File: config.mk
export PLATFORM = ihp-sg13g2
export DESIGN_NAME = instruction_fetch_unit_flat
export DESIGN_NICKNAME = d
export VERILOG_FILES = /design/src/rtl/instruction_fetch_unit_pkg.sv /design/src/rtl/instruction_fetch_unit_if.sv /design/src/rtl/instruction_fetch_unit_fetch_queue.sv /design/src/rtl/instruction_fetch_unit.sv /design/src/flat_wrapper.sv
export SDC_FILE = /design/constraint.sdc
export NUM_CORES = 1
export LEC_CHECK = 0
export BUFFER_PORTS_ARGS = -buffer_cell sg13g2_buf_2
export CAP_MARGIN = 0
export CORE_MARGIN = 24
export CORE_UTILIZATION = 34
export CTS_CLUSTER_DIAMETER = 100
export DETAILED_ROUTE_END_ITERATION = 8
export SYNTH_ARGS = -nofsm -noshare
export SYNTH_HDL_FRONTEND = slang
export SYNTH_HIERARCHICAL = 1
export SYNTH_SLANG_ARGS = --single-unit
File: constraint.sdc
create_clock -name clk -period 3 [get_ports clk]
set_input_delay 0.3 -clock clk [delete_from_list [all_inputs] [get_ports clk]]
set_output_delay 0.3 -clock clk [all_outputs]
set_load 0.02 [all_outputs]
File: src/rtl/instruction_fetch_unit_pkg.sv
// Shared types and constants for the LEGv8 instruction fetch unit.
package ifu_pkg;

  typedef enum logic [1:0] {
    IDLE    = 2'd0,
    WAIT    = 2'd1,
    DISCARD = 2'd2
  } ifu_state_t;

  localparam int unsigned INSTR_BYTES      = 4;
  localparam logic [63:0] RESET_PC_DEFAULT = 64'h0;

endpackage

File: src/rtl/instruction_fetch_unit_if.sv
// Fetch-unit bundle: instruction-memory port, branch redirect and decode-side queue head.
interface instruction_fetch_unit_if #(
  parameter int ADDR_W  = 64,
  parameter int INSTR_W = 32
);

  logic               imem_req;
  logic [ADDR_W-1:0]  imem_addr;
  logic               imem_ack;
  logic [INSTR_W-1:0] imem_rdata;
  logic               redirect_valid;
  logic [ADDR_W-1:0]  redirect_pc;
  logic               out_valid;
  logic               out_ready;
  logic [INSTR_W-1:0] out_instr;
  logic [ADDR_W-1:0]  out_pc;

  // The fetch unit is the master; memory, execute and decode sit on the slave side.
  modport master (
    output imem_req, imem_addr,
    input  imem_ack, imem_rdata,
    input  redirect_valid, redirect_pc,
    output out_valid, out_instr, out_pc,
    input  out_ready
  );

  modport slave (
    input  imem_req, imem_addr,
    output imem_ack, imem_rdata,
    output redirect_valid, redirect_pc,
    input  out_valid, out_instr, out_pc,
    output out_ready
  );

endinterface

File: src/rtl/instruction_fetch_unit_fetch_queue.sv
// Prefetch FIFO holding {pc, instruction} pairs; synchronous flush, head masked to zero when empty.
module fetch_queue #(
  parameter  int WIDTH = 96,
  parameter  int DEPTH = 4,
  localparam int PTR_W = $clog2(DEPTH),
  localparam int CNT_W = PTR_W + 1
) (
  input  logic             clk,
  input  logic             reset,
  input  logic             i_push,
  input  logic             i_pop,
  input  logic             i_flush,
  input  logic [WIDTH-1:0] i_data,
  output logic [WIDTH-1:0] o_head,
  output logic [CNT_W-1:0] o_count,
  output logic             o_full,
  output logic             o_empty
);

  logic [WIDTH-1:0] r_mem [DEPTH];
  logic [PTR_W-1:0] r_wr_ptr;
  logic [PTR_W-1:0] r_rd_ptr;
  logic [CNT_W-1:0] r_count;
  logic             w_push_ok;
  logic             w_pop_ok;

  // A push into a full queue is only legal when the head leaves in the same cycle.
  assign w_push_ok = i_push && (!o_full || i_pop);
  assign w_pop_ok  = i_pop && !o_empty;

  // NOTE: sequential state uses non-blocking assignments so every register samples pre-edge values.
  always_ff @(posedge clk or posedge reset) begin
    if (reset) begin
      r_wr_ptr <= '0;
      r_rd_ptr <= '0;
      r_count  <= '0;
    end else if (i_flush) begin
      r_wr_ptr <= '0;
      r_rd_ptr <= '0;
      r_count  <= '0;
    end else begin
      if (w_push_ok) r_wr_ptr <= r_wr_ptr + PTR_W'(1);
      if (w_pop_ok)  r_rd_ptr <= r_rd_ptr + PTR_W'(1);
      r_count <= r_count + CNT_W'(w_push_ok) - CNT_W'(w_pop_ok);
    end
  end

  // NOTE: storage is not reset; r_count gates every read, so stale contents are never visible.
  always_ff @(posedge clk) begin
    if (w_push_ok) r_mem[r_wr_ptr] <= i_data;
  end

  assign o_count = r_count;
  assign o_full  = (r_count == CNT_W'(DEPTH));
  assign o_empty = (r_count == '0);
  assign o_head  = o_empty ? '0 : r_mem[r_rd_ptr];

endmodule

File: src/rtl/instruction_fetch_unit.sv
// LEGv8 fetch stage: one outstanding imem request, prefetch queue toward decode, branch redirect flush.
module instruction_fetch_unit
  import ifu_pkg::*;
#(
  parameter int               ADDR_W   = 64,
  parameter int               INSTR_W  = 32,
  parameter int               DEPTH    = 4,
  parameter logic [ADDR_W-1:0] RESET_PC = ADDR_W'(RESET_PC_DEFAULT)
) (
  input  logic                      clk,
  input  logic                      reset,
  instruction_fetch_unit_if.master  bus
);

  localparam int               CNT_W   = $clog2(DEPTH) + 1;
  localparam logic [ADDR_W-1:0] PC_STEP = ADDR_W'(INSTR_BYTES);

  ifu_state_t                r_state;
  ifu_state_t                w_state_next;
  logic [ADDR_W-1:0]         r_fetch_pc;
  logic [ADDR_W-1:0]         w_fetch_pc_next;
  logic [ADDR_W-1:0]         r_req_pc;
  logic [ADDR_W-1:0]         w_req_pc_next;
  logic [ADDR_W-1:0]         w_seq_pc;
  logic [ADDR_W-1:0]         w_redirect_pc;
  logic [CNT_W-1:0]          w_count;
  logic [CNT_W-1:0]          w_count_next;
  logic                      w_full;
  logic                      w_empty;
  logic                      w_ack;
  logic                      w_push;
  logic                      w_pop;
  logic                      w_flush;
  logic [ADDR_W+INSTR_W-1:0] w_head;

  assign w_ack         = bus.imem_ack && (r_state != IDLE);
  assign w_flush       = bus.redirect_valid;
  assign w_push        = (r_state == WAIT) && w_ack && !w_flush;
  assign w_pop         = !w_empty && bus.out_ready;
  assign w_count_next  = w_flush ? '0 : (w_count + CNT_W'(w_push) - CNT_W'(w_pop));
  assign w_seq_pc      = r_req_pc + PC_STEP;
  assign w_redirect_pc = bus.redirect_pc & ~ADDR_W'(3);

  fetch_queue #(
    .WIDTH (ADDR_W + INSTR_W),
    .DEPTH (DEPTH)
  ) u_queue (
    .clk     (clk),
    .reset   (reset),
    .i_push  (w_push),
    .i_pop   (w_pop),
    .i_flush (w_flush),
    .i_data  ({r_req_pc, bus.imem_rdata}),
    .o_head  (w_head),
    .o_count (w_count),
    .o_full  (w_full),
    .o_empty (w_empty)
  );

  always_ff @(posedge clk or posedge reset) begin
    if (reset) begin
      r_state    <= IDLE;
      r_fetch_pc <= RESET_PC;
      r_req_pc   <= RESET_PC;
    end else begin
      r_state    <= w_state_next;
      r_fetch_pc <= w_fetch_pc_next;
      r_req_pc   <= w_req_pc_next;
    end
  end

  // NOTE: every always_comb output gets a default first, so no path can infer a latch.
  always_comb begin
    w_state_next    = r_state;
    w_fetch_pc_next = r_fetch_pc;
    w_req_pc_next   = r_req_pc;
    if (w_flush) begin
      // An unanswered request keeps its address on the bus; only its data is dropped later.
      w_fetch_pc_next = w_redirect_pc;
      w_state_next    = ((r_state != IDLE) && !w_ack) ? DISCARD : IDLE;
    end else begin
      unique case (r_state)
        IDLE: begin
          if (!w_full) begin
            w_state_next  = WAIT;
            w_req_pc_next = r_fetch_pc;
          end
        end
        WAIT: begin
          if (w_ack) begin
            w_fetch_pc_next = w_seq_pc;
            if (w_count_next < CNT_W'(DEPTH)) begin
              w_state_next  = WAIT;
              w_req_pc_next = w_seq_pc;
            end else begin
              w_state_next = IDLE;
            end
          end
        end
        DISCARD: begin
          if (w_ack) w_state_next = IDLE;
        end
        default: w_state_next = IDLE;
      endcase
    end
  end

  assign bus.imem_req  = (r_state != IDLE);
  assign bus.imem_addr = r_req_pc;
  assign bus.out_valid = !w_empty;
  assign bus.out_pc    = w_head[ADDR_W+INSTR_W-1:INSTR_W];
  assign bus.out_instr = w_head[INSTR_W-1:0];

endmodule

File: src/flat_wrapper.sv
// flat-port wrapper written by rule: the top's interface ports become plain ports
module instruction_fetch_unit_flat import ifu_pkg::*;
#(
  parameter int               ADDR_W   = 64,
  parameter int               INSTR_W  = 32,
  parameter int               DEPTH    = 4,
  parameter logic [ADDR_W-1:0] RESET_PC = ADDR_W'(RESET_PC_DEFAULT)
)
  (clk, reset, bus_imem_req, bus_imem_addr, bus_imem_ack, bus_imem_rdata, bus_redirect_valid, bus_redirect_pc, bus_out_valid, bus_out_instr, bus_out_pc, bus_out_ready);
  instruction_fetch_unit_if #(.ADDR_W(ADDR_W), .INSTR_W(INSTR_W)) bus_i ();
  input  logic clk;
  input  logic reset;
  output wire logic [$bits(bus_i.imem_req)-1:0] bus_imem_req;
  output wire logic [$bits(bus_i.imem_addr)-1:0] bus_imem_addr;
  input wire logic [$bits(bus_i.imem_ack)-1:0] bus_imem_ack;
  input wire logic [$bits(bus_i.imem_rdata)-1:0] bus_imem_rdata;
  input wire logic [$bits(bus_i.redirect_valid)-1:0] bus_redirect_valid;
  input wire logic [$bits(bus_i.redirect_pc)-1:0] bus_redirect_pc;
  output wire logic [$bits(bus_i.out_valid)-1:0] bus_out_valid;
  output wire logic [$bits(bus_i.out_instr)-1:0] bus_out_instr;
  output wire logic [$bits(bus_i.out_pc)-1:0] bus_out_pc;
  input wire logic [$bits(bus_i.out_ready)-1:0] bus_out_ready;
  assign bus_imem_req = bus_i.imem_req;
  assign bus_imem_addr = bus_i.imem_addr;
  assign bus_i.imem_ack = bus_imem_ack;
  assign bus_i.imem_rdata = bus_imem_rdata;
  assign bus_i.redirect_valid = bus_redirect_valid;
  assign bus_i.redirect_pc = bus_redirect_pc;
  assign bus_out_valid = bus_i.out_valid;
  assign bus_out_instr = bus_i.out_instr;
  assign bus_out_pc = bus_i.out_pc;
  assign bus_i.out_ready = bus_out_ready;
  instruction_fetch_unit #(.ADDR_W(ADDR_W), .INSTR_W(INSTR_W), .DEPTH(DEPTH), .RESET_PC(RESET_PC)) u_core (.clk(clk), .reset(reset), .bus(bus_i));
endmodule
==> impl_metrics.csv, run 1 <==
group,metric,value,unit
outcome,status,"finished, violations left",
outcome,violations,"max-fanout violations",
worst_setup_path,crit_type,"flop to flop",
floorplan,rows,97,
clocking,path_clk_slew,0.03,ns
floorplan,initial_core_util,0.346,
grt,grt_pass1_wl,147000,um
route,avgRoutedWirePerCell,33.7,um
placement,io_buffers,260,
route,first_pass_iters,4,
route,num_vias,17800,
layout,instances_no_fill,2974,
power_and_ir_drop,p_comb_frac,0.185,
power_and_ir_drop,p_switching,0.00530,W
layout,syn2layout_area_growth,20.7,%
placement,hpwlAfterDp,78700,um
grt,grt_usage,0.0726,
layout,fillers,7991,
clocking,htree_levels,4,
route,top_layer_used,"Metal5",
clocking,insertion_delay,0.34,ns
route,drt-initial-drc-count,700,
synthesis,syn_avg_cell_area,22.3,sq um
sta,fin_crit,2.58,ns
route,via_per_inst,5.98,
clocking,postCtsHoldBufs,0,
sta,setup_tns,0,ns
layout,nets,3054,
power_and_ir_drop,p_int,0.0188,W
min_path,worstHoldStart,"bus_imem_ack",
layout,final_layout_size_suffix_gt1_frac,0.133,
grt,grt_antenna_before_repair,2,
worst_setup_path,r2r_start,"u_core/u_queue/o_count[0]",
synthesis,synth_area_leader_cell,"dfrbpq_1",
floorplan,pin_count,263,
placement,placed_cell_area,52500,sq um
synthesis,synth_top_area_frac,0.540,
worst_setup_path,crit_path_max_incr_delay,0.41,ns
sta,final_max_slew_viol_count,0,
clocking,ctsResizeCount,0,
power_and_ir_drop,p_leak,5350,nW
sta,worst_slew_margin_rel,0.789,
synthesis,ys_warn_count,5,
layout,fin_area,57000,sq um
worst_setup_path,crit_path_top_delay_cell,"or3_1",
power_and_ir_drop,switching_share,0.220,
clocking,cts-root-buf,"buf_16",
route,drt-metal2-wl,49900,um
power_and_ir_drop,power_density,423,nW/um^2
power_and_ir_drop,max-vdd-ir-drop,8.29,mV
floorplan,die_y,421,um
route,final_antenna_net_count,0,
floorplan,die_w,421,um
floorplan,core-area,137000,sq um
power_and_ir_drop,power_frac_seq,0.521,
worst_setup_path,r2r_slack,0.42,ns
layout,multi_input_area,19200,sq um
route,drt-total-wl,100000,um
clocking,postCtsSetupBuffers,0,
route,drc,0,
min_path,min_path_type,"primary input to flop",
sta,hold_viol,0,
sta,fin_crit_sh,0.858,
synthesis,yosys-top-cells-count,"521 x dfrbpq_1, 396 x mux2_1, 139 x o21ai_1",
job,cap_violations,0,
layout,regArea,25500,sq um
power_and_ir_drop,pwr-share-clk,0.293,
clocking,cts_buffers,86,
route,metal3_length,49200,um
grt,grt_max_degree,17,
synthesis,synth_cell_type_count,35,
grt,grt_pass1_vias,19200,
synthesis,synth_cells,2116,
route,metal4WireLength,1260,um
synthesis,seq_area_frac_synth,0.540,
worst_setup_path,crit_path_end_kind,"flop",
worst_setup_path,crit_chain,"nor3_1, nand2b_1, inv_1, buf_1, nand2b_1, o21ai_1, or3_1, buf_1, buf_1, mux2_1",
synthesis,synth.most_common_cell,"dfrbpq_1",
worst_setup_path,required,3.21,ns
synthesis,synth_ff_type,"dfrbpq_1",
layout,num_antenna_cells,0,
sta,rsz0062_at_grt,"no",
worst_setup_path,startpoint_type,"flop",
clocking,clock_path_buffers,3,
sta,setup_viol,0,
synthesis,synth_seq_cells,521,
worst_setup_path,critPathArrivalTime,2.79,ns
clocking,tritoncts,"built",
synthesis,synth_area_leaders,"dfrbpq_1 54%, mux2_1 15%, mux4_1 7.7%, o21ai_1 2.7%, nor2b_1 2.6%",
floorplan,num_tap_cells,0,
synthesis,syn_area,47300,sq um
grt,grt_overflow,0,
clocking,cts_sinks,521,
worst_setup_path,crit_top_cell,"buf_1",
worst_setup_path,startpoint,"u_core/u_queue/o_count[0]",
floorplan,die-area,177000,sq um
worst_setup_path,worstPathMaxFanout,8,
placement,dp.cells,2865,
sta,drv_fanout,1,
sta,worst_pin_slew,0.530,ns
placement,gp_congestion,0.543,
sta,fin_skew,0.00749,ns
sta,fmax,388,MHz
==> final cells by class <==
cell class,count,area share
sequential,521,0.447
multi-input combinational,1343,0.337
timing repair buffer,565,0.0820
clock buffer,99,0.0787
tie,384,0.0489
inverter,52,0.00496
clock inverter,10,0.00124
==> cell usage in the layout (no fill, tap or decap), types with 7 or more instances in the layout <==
| cell | netlist | routed |
|---|---|---|
| a21oi_1 | 54 | 54 |
| buf_2 | 27 | 277 |
| nor2b_1 | 138 | 138 |
| and3_1 | 7 | 7 |
| buf_16 | 5 | 99 |
| nand4_1 | 39 | 39 |
| xor2_1 | 8 | 8 |
| mux2_1 | 396 | 396 |
| and2_1 | 18 | 18 |
| a22oi_1 | 75 | 75 |
| or4_1 | 14 | 14 |
| nor2_1 | 66 | 66 |
| o21ai_1 | 139 | 139 |
| buf_1 | 119 | 280 |
| dfrbpq_1 | 521 | 521 |
| nand2b_1 | 15 | 15 |
| mux4_1 | 96 | 96 |
| tiehi | 1 | 384 |
| inv_1 | 52 | 55 |
| a21o_1 | 20 | 20 |
| nor4_1 | 22 | 22 |
| nand3_1 | 57 | 57 |
| nand2_1 | 72 | 72 |
| xnor2_1 | 50 | 50 |
| nor3_1 | 20 | 20 |
| and4_1 | 11 | 11 |
==> critical path: cells and delay by family (launching register included) <==
kind / cells / cell delay, ns
AO/OA/AOI/OAI: 1 / 0.18
AND/OR/NAND/NOR: 4 / 1.00
buffers and inverters: 4 / 0.82
flip-flops: 1 / 0.22
multiplexers: 1 / 0.21
==> flip-flops by register name (all words and copies together) (netlist names) <==
name	flops
u_core/bus.imem_addr	64
u_core/r_fetch_pc	64
u_core/r_state	2
u_core/u_queue/o_count	3
u_core/u_queue/r_mem	384
u_core/u_queue/r_rd_ptr	2
u_core/u_queue/r_wr_ptr	2
==> metrics by stage <==
step | util | power [W] | hold WS, ns | setup slack (ns)
after floorplan | - | 0.0156 | 0.278 | 0.270
after global placement | 0.384 | 0.0171 | 0.286 | 0.398
after detailed placement | 0.384 | 0.0172 | 0.294 | 0.336
after CTS | 0.418 | 0.0243 | 0.0819 | 0.413
after global routing | 0.418 | 0.0251 | 0.0913 | 0.182
final | 0.418 | 0.0242 | 0.137 | 0.425
==> power groups by stage <==
stage               Sequential, W  Combinational, W  Clock (W)
floorplan                  0.0127           0.00289          0
global placement           0.0126           0.00445          0
detailed placement         0.0127           0.00450          0
CTS                        0.0126           0.00453    0.00716
global route               0.0127           0.00493    0.00742
finish                     0.0126           0.00448    0.00709
==> final timing paths <==
path / cells after the start / to
worst max-delay path: 10 / u_core/u_queue/r_mem[0][67]
worst min-delay path: 2 / u_core/r_state[1]
worst max register to register: 10 / u_core/u_queue/r_mem[0][67]
worst min register to register: 2 / u_core/r_fetch_pc[1]
max in group asynchronous: 5 / u_core/bus.imem_addr[4]
min in group asynchronous: 2 / u_core/r_fetch_pc[61]
==> routing by layer <==
layer,up-vias,track usage
Metal5,-,0
Metal4,6,0
Metal3,218,0.130
Metal2,8090,0.162
Metal1,9459,-
==> cell families (layout without fill, tap and decap cells) <==
| logic type | count (synthesis) | after routing | share of synthesized area |
|---|---|---|---|
| AO/OA/AOI/OAI | 293 | 293 | 0.0612 |
| other | 1 | 384 | 0.000154 |
| multiplexers | 492 | 492 | 0.229 |
| flip-flops | 521 | 521 | 0.540 |
| XOR/XNOR | 58 | 58 | 0.0178 |
| AND/OR/NAND/NOR | 500 | 500 | 0.0980 |
| buffers and inverters | 251 | 726 | 0.0536 |
(Power assumes the default switching activity.)
==> run 2, diff against run 1 <==
--- a/config.mk
+++ b/config.mk
@@ -11,7 +11,9 @@
 export CORE_UTILIZATION = 34
 export CTS_CLUSTER_DIAMETER = 100
 export DETAILED_ROUTE_END_ITERATION = 8
+export MAX_ROUTING_LAYER = Metal4
 export SYNTH_ARGS = -nofsm -noshare
 export SYNTH_HDL_FRONTEND = slang
 export SYNTH_HIERARCHICAL = 1
 export SYNTH_SLANG_ARGS = --single-unit
+export TNS_END_PERCENT = 30
==> run 2 against run 1 <==
  * The run still ends with max-fanout violations unresolved
  * Maximum frequency is 0.15% lower
  * Worst hold slack hardly changed
  * Routed wire length hardly changed
  * Largest cell class unchanged
  * Die area stayed put
  * Sequential share of layout area hardly changed
  * Cell area hardly changed
  * Combinational power hardly changed
  * Worst setup slack worse by 0.0040 ns
  * Power stayed put
  * Via count hardly changed
==> impl_metrics.csv, run 2 (synthesis gave the netlist of run 1 again) <==
group,metric,value,unit
sta,fin_skew,0.00817,ns
grt,grt_max_degree,17,
layout,largest-register,"u_core/u_queue/r_mem",
floorplan,rows,97,
worst_setup_path,crit_path_end_kind,"flop",
grt,grt_overflow,0,
clocking,postCtsHoldBufs,0,
grt,grt_pass1_vias,19300,
job,cap_violations,0,
clocking,postCtsSetupBuffers,0,
route,drt-initial-drc-count,741,
power_and_ir_drop,max-vdd-ir-drop,8.30,mV
layout,fillers,7991,
sta,fin_crit,2.58,ns
sta,fmax,388,MHz
layout,final_cell_mix,"521 x dfrbpq_1, 396 x mux2_1, 384 x tiehi",
clocking,ctsResizeCount,0,
sta,worst_slew_margin_rel,0.789,
route,num_vias,17800,
worst_setup_path,crit_path_max_incr_delay,0.41,ns
grt,grt_antenna_before_repair,2,
sta,worst_pin_slew,0.530,ns
power_and_ir_drop,power_density,423,nW/um^2
floorplan,initial_core_util,0.346,
worst_setup_path,crit_path_top_delay_cell,"or3_1",
clocking,cts_sinks,521,
worst_setup_path,crit_chain,"nor3_1, nand2b_1, inv_1, buf_1, nand2b_1, o21ai_1, or3_1, buf_1, buf_1, mux2_1",
sta,fin_crit_sh,0.860,
sta,setup_ws,0.421,ns
sta,final_max_slew_viol_count,0,
route,drc,0,
worst_setup_path,worstPathMaxFanout,8,
grt,grt_usage,0.100,
clocking,cts-root-buf,"buf_16",
worst_setup_path,required,3.21,ns
floorplan,die_y,421,um
power_and_ir_drop,p_leak,5350,nW
outcome,status,"finished, violations left",
placement,hpwlAfterDp,78700,um
sta,rsz0062_at_grt,"no",
worst_setup_path,startpoint_type,"flop",
clocking,clock_path_buffers,3,
clocking,tritoncts,"built",
placement,gp_congestion,0.676,
route,via_per_inst,5.98,
worst_setup_path,crit_top_cell,"buf_1",
route,drt-total-wl,100000,um
placement,preCtsSetupSlack,0.336,ns
layout,multi_input_area,19200,sq um
layout,postLayoutCoreUtil,0.418,
floorplan,pin_count,263,
floorplan,core-area,137000,sq um
floorplan,die-area,177000,sq um
route,first_pass_iters,5,
sta,setup_viol,0,
clocking,path_clk_slew,0.03,ns
layout,final_common_cell,"dfrbpq_1",
layout,largest_reg_flops,384,
layout,final_layout_size_suffix_gt1_frac,0.133,
route,final_antenna_net_count,0,
clocking,htree_levels,4,
layout,regArea,25500,sq um
placement,io_buffers,260,
sta,hold_viol,0,
floorplan,num_tap_cells,0,
clocking,insertion_delay,0.34,ns
layout,syn2layout_area_growth,20.7,%
min_path,min_path_type,"primary input to flop",
clocking,cts_buffers,86,
floorplan,die_w,421,um
worst_setup_path,critPathArrivalTime,2.79,ns
worst_setup_path,crit_type,"flop to flop",
route,avgRoutedWirePerCell,33.7,um
sta,setup_tns,0,ns
sta,drv_fanout,1,
layout,nets,3054,
outcome,violations,"max-fanout violations",
grt,grt_pass1_wl,148000,um
[run 2: cell types whose count changed in the layout (fill, tap and decap cells not counted)]
cell       previous run  this run
antennanp             0         2
[run 2: worst paths after layout]
check / startpoint / end / slack (ns) / depth (start not counted)
max: u_core/u_queue/o_count[1] / u_core/u_queue/r_mem[0][67] / 0.42 / 10
min: bus_imem_ack / u_core/r_state[1] / 0.14 / 2
max reg2reg: u_core/u_queue/o_count[1] / u_core/u_queue/r_mem[0][67] / 0.42 / 10
min reg2reg: u_core/r_fetch_pc[1] / u_core/r_fetch_pc[1] / 0.30 / 2
max in group asynchronous: reset / u_core/r_fetch_pc[42] / 1.95 / 5
min in group asynchronous: reset / u_core/r_fetch_pc[61] / 0.32 / 2
[run 2: layout make-up]
| cell class | count | share of cell area |
|---|---|---|
| antenna | 2 | 0.000191 |
| clock buffer | 99 | 0.0787 |
| clock inverter | 10 | 0.00124 |
| inverter | 52 | 0.00496 |
| multi-input combinational | 1343 | 0.337 |
| sequential | 521 | 0.447 |
| tie | 384 | 0.0488 |
| timing repair buffer | 565 | 0.0820 |
[run 2: critical path: cells and delay by family, from the launching register on]
kind	cells	cell delay, ns
and+or+nand+nor	4	0.99
buffers and inverters	4	0.83
DFF	1	0.23
muxes	1	0.22
AOI/OAI and AO/OA	1	0.18
[run 2: power by group]
group | total, W | internal (W) | switching, W
Clock | 0.00708 | 0.00480 | 0.00228
Combinational | 0.00448 | 0.00224 | 0.00224
Sequential | 0.0126 | 0.0118 | 0.000788
[run 2: through the flow]
step | hold slack [ns] | instances | instance area (sq um) | total power [W]
after floorplan | 0.278 | 2499 | 50100 | 0.0156
after global placement | 0.286 | 2865 | 52500 | 0.0171
after detailed placement | 0.294 | 2865 | 52500 | 0.0172
after CTS | 0.0819 | 2974 | 57000 | 0.0243
after global routing | 0.0876 | 2976 | 57100 | 0.0251
final | 0.136 | 2976 | 57100 | 0.0242
[run 2: per-layer routing]
metal	up-vias	routed length (um)	global-route usage
Metal5	-	0	-
Metal4	0	1010	0
Metal3	197	49300	0.131
Metal2	8122	50000	0.162
Metal1	9465	-	-
==> run 3, diff against run 2 <==
--- a/config.mk
+++ b/config.mk
@@ -5,10 +5,11 @@
 export SDC_FILE = /design/constraint.sdc
 export NUM_CORES = 1
 export LEC_CHECK = 0
+export ABC_AREA = 1
 export BUFFER_PORTS_ARGS = -buffer_cell sg13g2_buf_2
 export CAP_MARGIN = 0
 export CORE_MARGIN = 24
-export CORE_UTILIZATION = 34
+export CORE_UTILIZATION = 35
 export CTS_CLUSTER_DIAMETER = 100
 export DETAILED_ROUTE_END_ITERATION = 8
 export MAX_ROUTING_LAYER = Metal4
==> run 3 against run 2 <==
  * The flow still finishes with violations (max-fanout violations)
  * Power is 5.2% lower
  * Routed wire length rose by 2.8%
  * Sequential power shrank 3%
  * Global-route usage increased by 0.16 points
  * Sequential share of layout area decreased by 1.0 points
  * Clock power decreased by 1%
  * Synthesized area rose by 3.7%
  * Sequential cell count is the same
  * Cell count increased by 36%
  * Combinational power is 17% lower
  * Clock-buffer cell count decreased by 1
  * Synthesized cell count increased by 46%
  * Critical path type unchanged
  * Largest power group unchanged
==> impl_metrics.csv, run 3 <==
group,metric,value,unit
route,drc,0,
floorplan,initial_core_util,0.354,
sta,setup_viol,0,
sta,worst_slew_margin_rel,0.770,
floorplan,die_w,422,um
worst_setup_path,crit_path_end_kind,"flop",
power_and_ir_drop,switching_share,0.230,
clocking,cts_buffers,85,
synthesis,synth_cell_type_count,29,
power_and_ir_drop,p_comb_frac,0.162,
min_path,min_to,"u_core/r_fetch_pc[6]",
power_and_ir_drop,pwr-share-clk,0.306,
layout,final_layout_size_suffix_gt1_frac,0.140,
job,cap_violations,0,
worst_setup_path,required,3.23,ns
grt,grt_antenna_before_repair,1,
placement,hpwlAfterDp,80300,um
layout,final_common_cell,"o21ai_1",
sta,fmax,348,MHz
route,via_per_inst,5.50,
synthesis,synth_seq_cells,521,
worst_setup_path,r2r_end,"u_core/bus.imem_addr[43]",
placement,gp_congestion,0.647,
layout,regArea,25500,sq um
worst_setup_path,r2r_start,"u_core/bus.imem_addr[3]",
min_path,min_path_type,"primary input to flop",
min_path,min_path_cells,3,
clocking,tritoncts,"built",
synthesis,syn_avg_cell_area,15.8,sq um
synthesis,synth_area_leaders,"dfrbpq_1 52%, o21ai_1 10%, nand2_1 7.6%, a21oi_1 4.7%, nand2_2 3.7%",
route,avgRoutedWirePerCell,25.5,um
worst_setup_path,startpoint_type,"flop",
power_and_ir_drop,p_int,0.0176,W
sta,timing.hold.ws,0.156,ns
route,final_antenna_net_count,0,
placement,preCtsSetupSlack,-0.153,ns
floorplan,die_y,422,um
floorplan,pin_count,263,
sta,worst_pin_slew,0.576,ns
floorplan,core-area,139000,sq um
worst_setup_path,crit_type,"flop to flop",
synthesis,synth_ff_type,"dfrbpq_1",
sta,drv_fanout,1,
clocking,htree_levels,4,
layout,fillers,8547,
floorplan,num_tap_cells,0,
power_and_ir_drop,power_frac_seq,0.531,
clocking,insertion_delay,0.35,ns
outcome,violations,"max-fanout violations",
layout,nets,4120,
synthesis,yosys-top-cells-count,"567 x o21ai_1, 521 x dfrbpq_1, 515 x nand2_1",
worst_setup_path,r2r_slack,0.13,ns
synthesis,ys_warn_count,5,
layout,largest-register,"u_core/u_queue/r_mem",
power_and_ir_drop,max-vdd-ir-drop,9.14,mV
power_and_ir_drop,power_density,392,nW/um^2
clocking,cts-root-buf,"buf_16",
power_and_ir_drop,p_switching,0.00528,W
outcome,status,"finished, violations left",
min_path,worstHoldStart,"bus_redirect_pc[6]",
clocking,clock_path_buffers,3,
worst_setup_path,r2r_cells,19,
synthesis,syn_area,49000,sq um
placement,io_buffers,260,
synthesis,synth.most_common_cell,"o21ai_1",
route,drt-total-wl,103000,um
sta,fin_skew,0.0208,ns
synthesis,synth_area_leader_cell,"dfrbpq_1",
grt,grt_overflow,0,
sta,fin_crit_sh,0.957,
clocking,path_clk_slew,0.02,ns
synthesis,synth_cells,3096,
worst_setup_path,critPathArrivalTime,3.10,ns
layout,syn2layout_area_growth,19.2,%
route,drt-initial-drc-count,879,
clocking,cts_sinks,521,
layout,multi_input_area,18200,sq um
route,num_vias,22200,
sta,setup_ws,0.129,ns
sta,fin_crit,2.87,ns
floorplan,die-area,178000,sq um
grt,grt_pass1_vias,22600,
synthesis,seq_area_frac_synth,0.521,
layout,postLayoutCoreUtil,0.422,
floorplan,rows,98,
synthesis,synth_top_area_frac,0.521,
grt,grt_usage,0.102,
sta,final_max_slew_viol_count,0,
route,first_pass_iters,5,
layout,largest_reg_flops,384,
grt,grt_max_degree,17,
layout,final_cell_mix,"567 x o21ai_1, 521 x dfrbpq_1, 515 x nand2_1",
sta,hold_viol,0,
grt,grt_pass1_wl,155000,um
power_and_ir_drop,p_leak,5310,nW
worst_setup_path,worstPathMaxFanout,5,
## run 3: cell count changes after synthesis, sizes merged, moves of 51 or more
cell    previous run  this run
a21oi             54       253
a22oi             75        24
inv               52       307
mux2             396         0
mux4              96         0
nand2             73       682
nand2b            15       200
nand3             57       181
nor2b            138        16
o21ai            139       567
## run 3: how the worst max path moves through the flow
stage                                        from                        to  slack, ns  depth (start not counted)
final                     u_core/bus.imem_addr[3]  u_core/bus.imem_addr[43]       0.13                         19
after global routing      u_core/bus.imem_addr[3]     u_core/r_fetch_pc[42]      -0.02                         19
after CTS                 u_core/bus.imem_addr[3]  u_core/bus.imem_addr[48]       0.03                         16
after detailed placement  u_core/bus.imem_addr[3]  u_core/bus.imem_addr[55]      -0.15                         15
after global placement    u_core/bus.imem_addr[3]  u_core/bus.imem_addr[55]       0.01                         15
after floorplan                             reset   u_core/bus.imem_addr[0]       0.27                          1
## run 3: cell type report
| type | instances | share of cell area |
|---|---|---|
| timing repair buffer | 673 | 0.0974 |
| clock inverter | 6 | 0.000901 |
| tie | 384 | 0.0477 |
| multi-input combinational | 2047 | 0.312 |
| antenna | 1 | 0.0000932 |
| inverter | 307 | 0.0287 |
| clock buffer | 98 | 0.0761 |
| sequential | 521 | 0.437 |
## run 3: power groups by stage
stage | Combinational [W] | Clock [W] | Sequential [W]
global placement | 0.00367 | 0 | 0.0122
detailed placement | 0.00372 | 0 | 0.0123
CTS | 0.00374 | 0.00709 | 0.0122
global route | 0.00419 | 0.00737 | 0.0123
floorplan | 0.00236 | 0 | 0.0122
finish | 0.00372 | 0.00701 | 0.0122
## run 3: cell families (layout without fill, tap and decap cells)
group,Yosys count,count (layout),synth area share
xor gates and xnor gates,38,38,0.0113
other,1,385,0.000148
buffers and inverters,527,1084,0.107
DFF,521,521,0.521
AOI/OAI and AO/OA,844,844,0.157
and+or+nand+nor,1165,1165,0.204
## run 3: timing repair
| action | CTS | global route |
|---|---|---|
| gates resized for setup | 0 | 3 |
| endpoints found under the hold margin | 0 | 30 |
| setup buffers | 3 | 15 |
| pin swaps | 2 | 8 |
| endpoints found under the setup margin | 30 | 39 |
| hold buffers | 0 | 30 |
| cloned | 0 | 0 |
## run 3: per-layer routing
metal	up-vias	wire [um]	GRT usage
Metal1	12000	-	-
Metal3	318	49200	0.129
Metal5	-	0	-
Metal4	0	2130	0.000281
Metal2	9905	51800	0.169
## run 3: through the flow
step           total power [W]  cells  cell area [sq um]  TNS [ns]
2_1_floorplan           0.0145   3479              51800         0
3_3_place_gp            0.0159   3884              53300         0
3_5_place_dp            0.0160   3884              53300     -1.55
4_1_cts                 0.0230   3991              57800         0
5_1_grt                 0.0239   4037              58400   -0.0873
6_report                0.0229   4037              58400         0
## run 3: critical path: stages, from the launching register on
cell      delay (ns)
dfrbpq_1        0.18
nand2_2         0.08
nor3_2          0.13
nand4_1         0.25
nor3_2          0.17
nand4_1         0.14
buf_2           0.12
nor3_2          0.15
nand4_1         0.18
buf_4           0.13
nor3_2          0.15
buf_1           0.16
nand2_1         0.14
nor2_2          0.15
nand2_2         0.12
nor2_2          0.15
nand2_1         0.09
xnor2_1         0.12
o21ai_1         0.10
o21ai_1         0.05
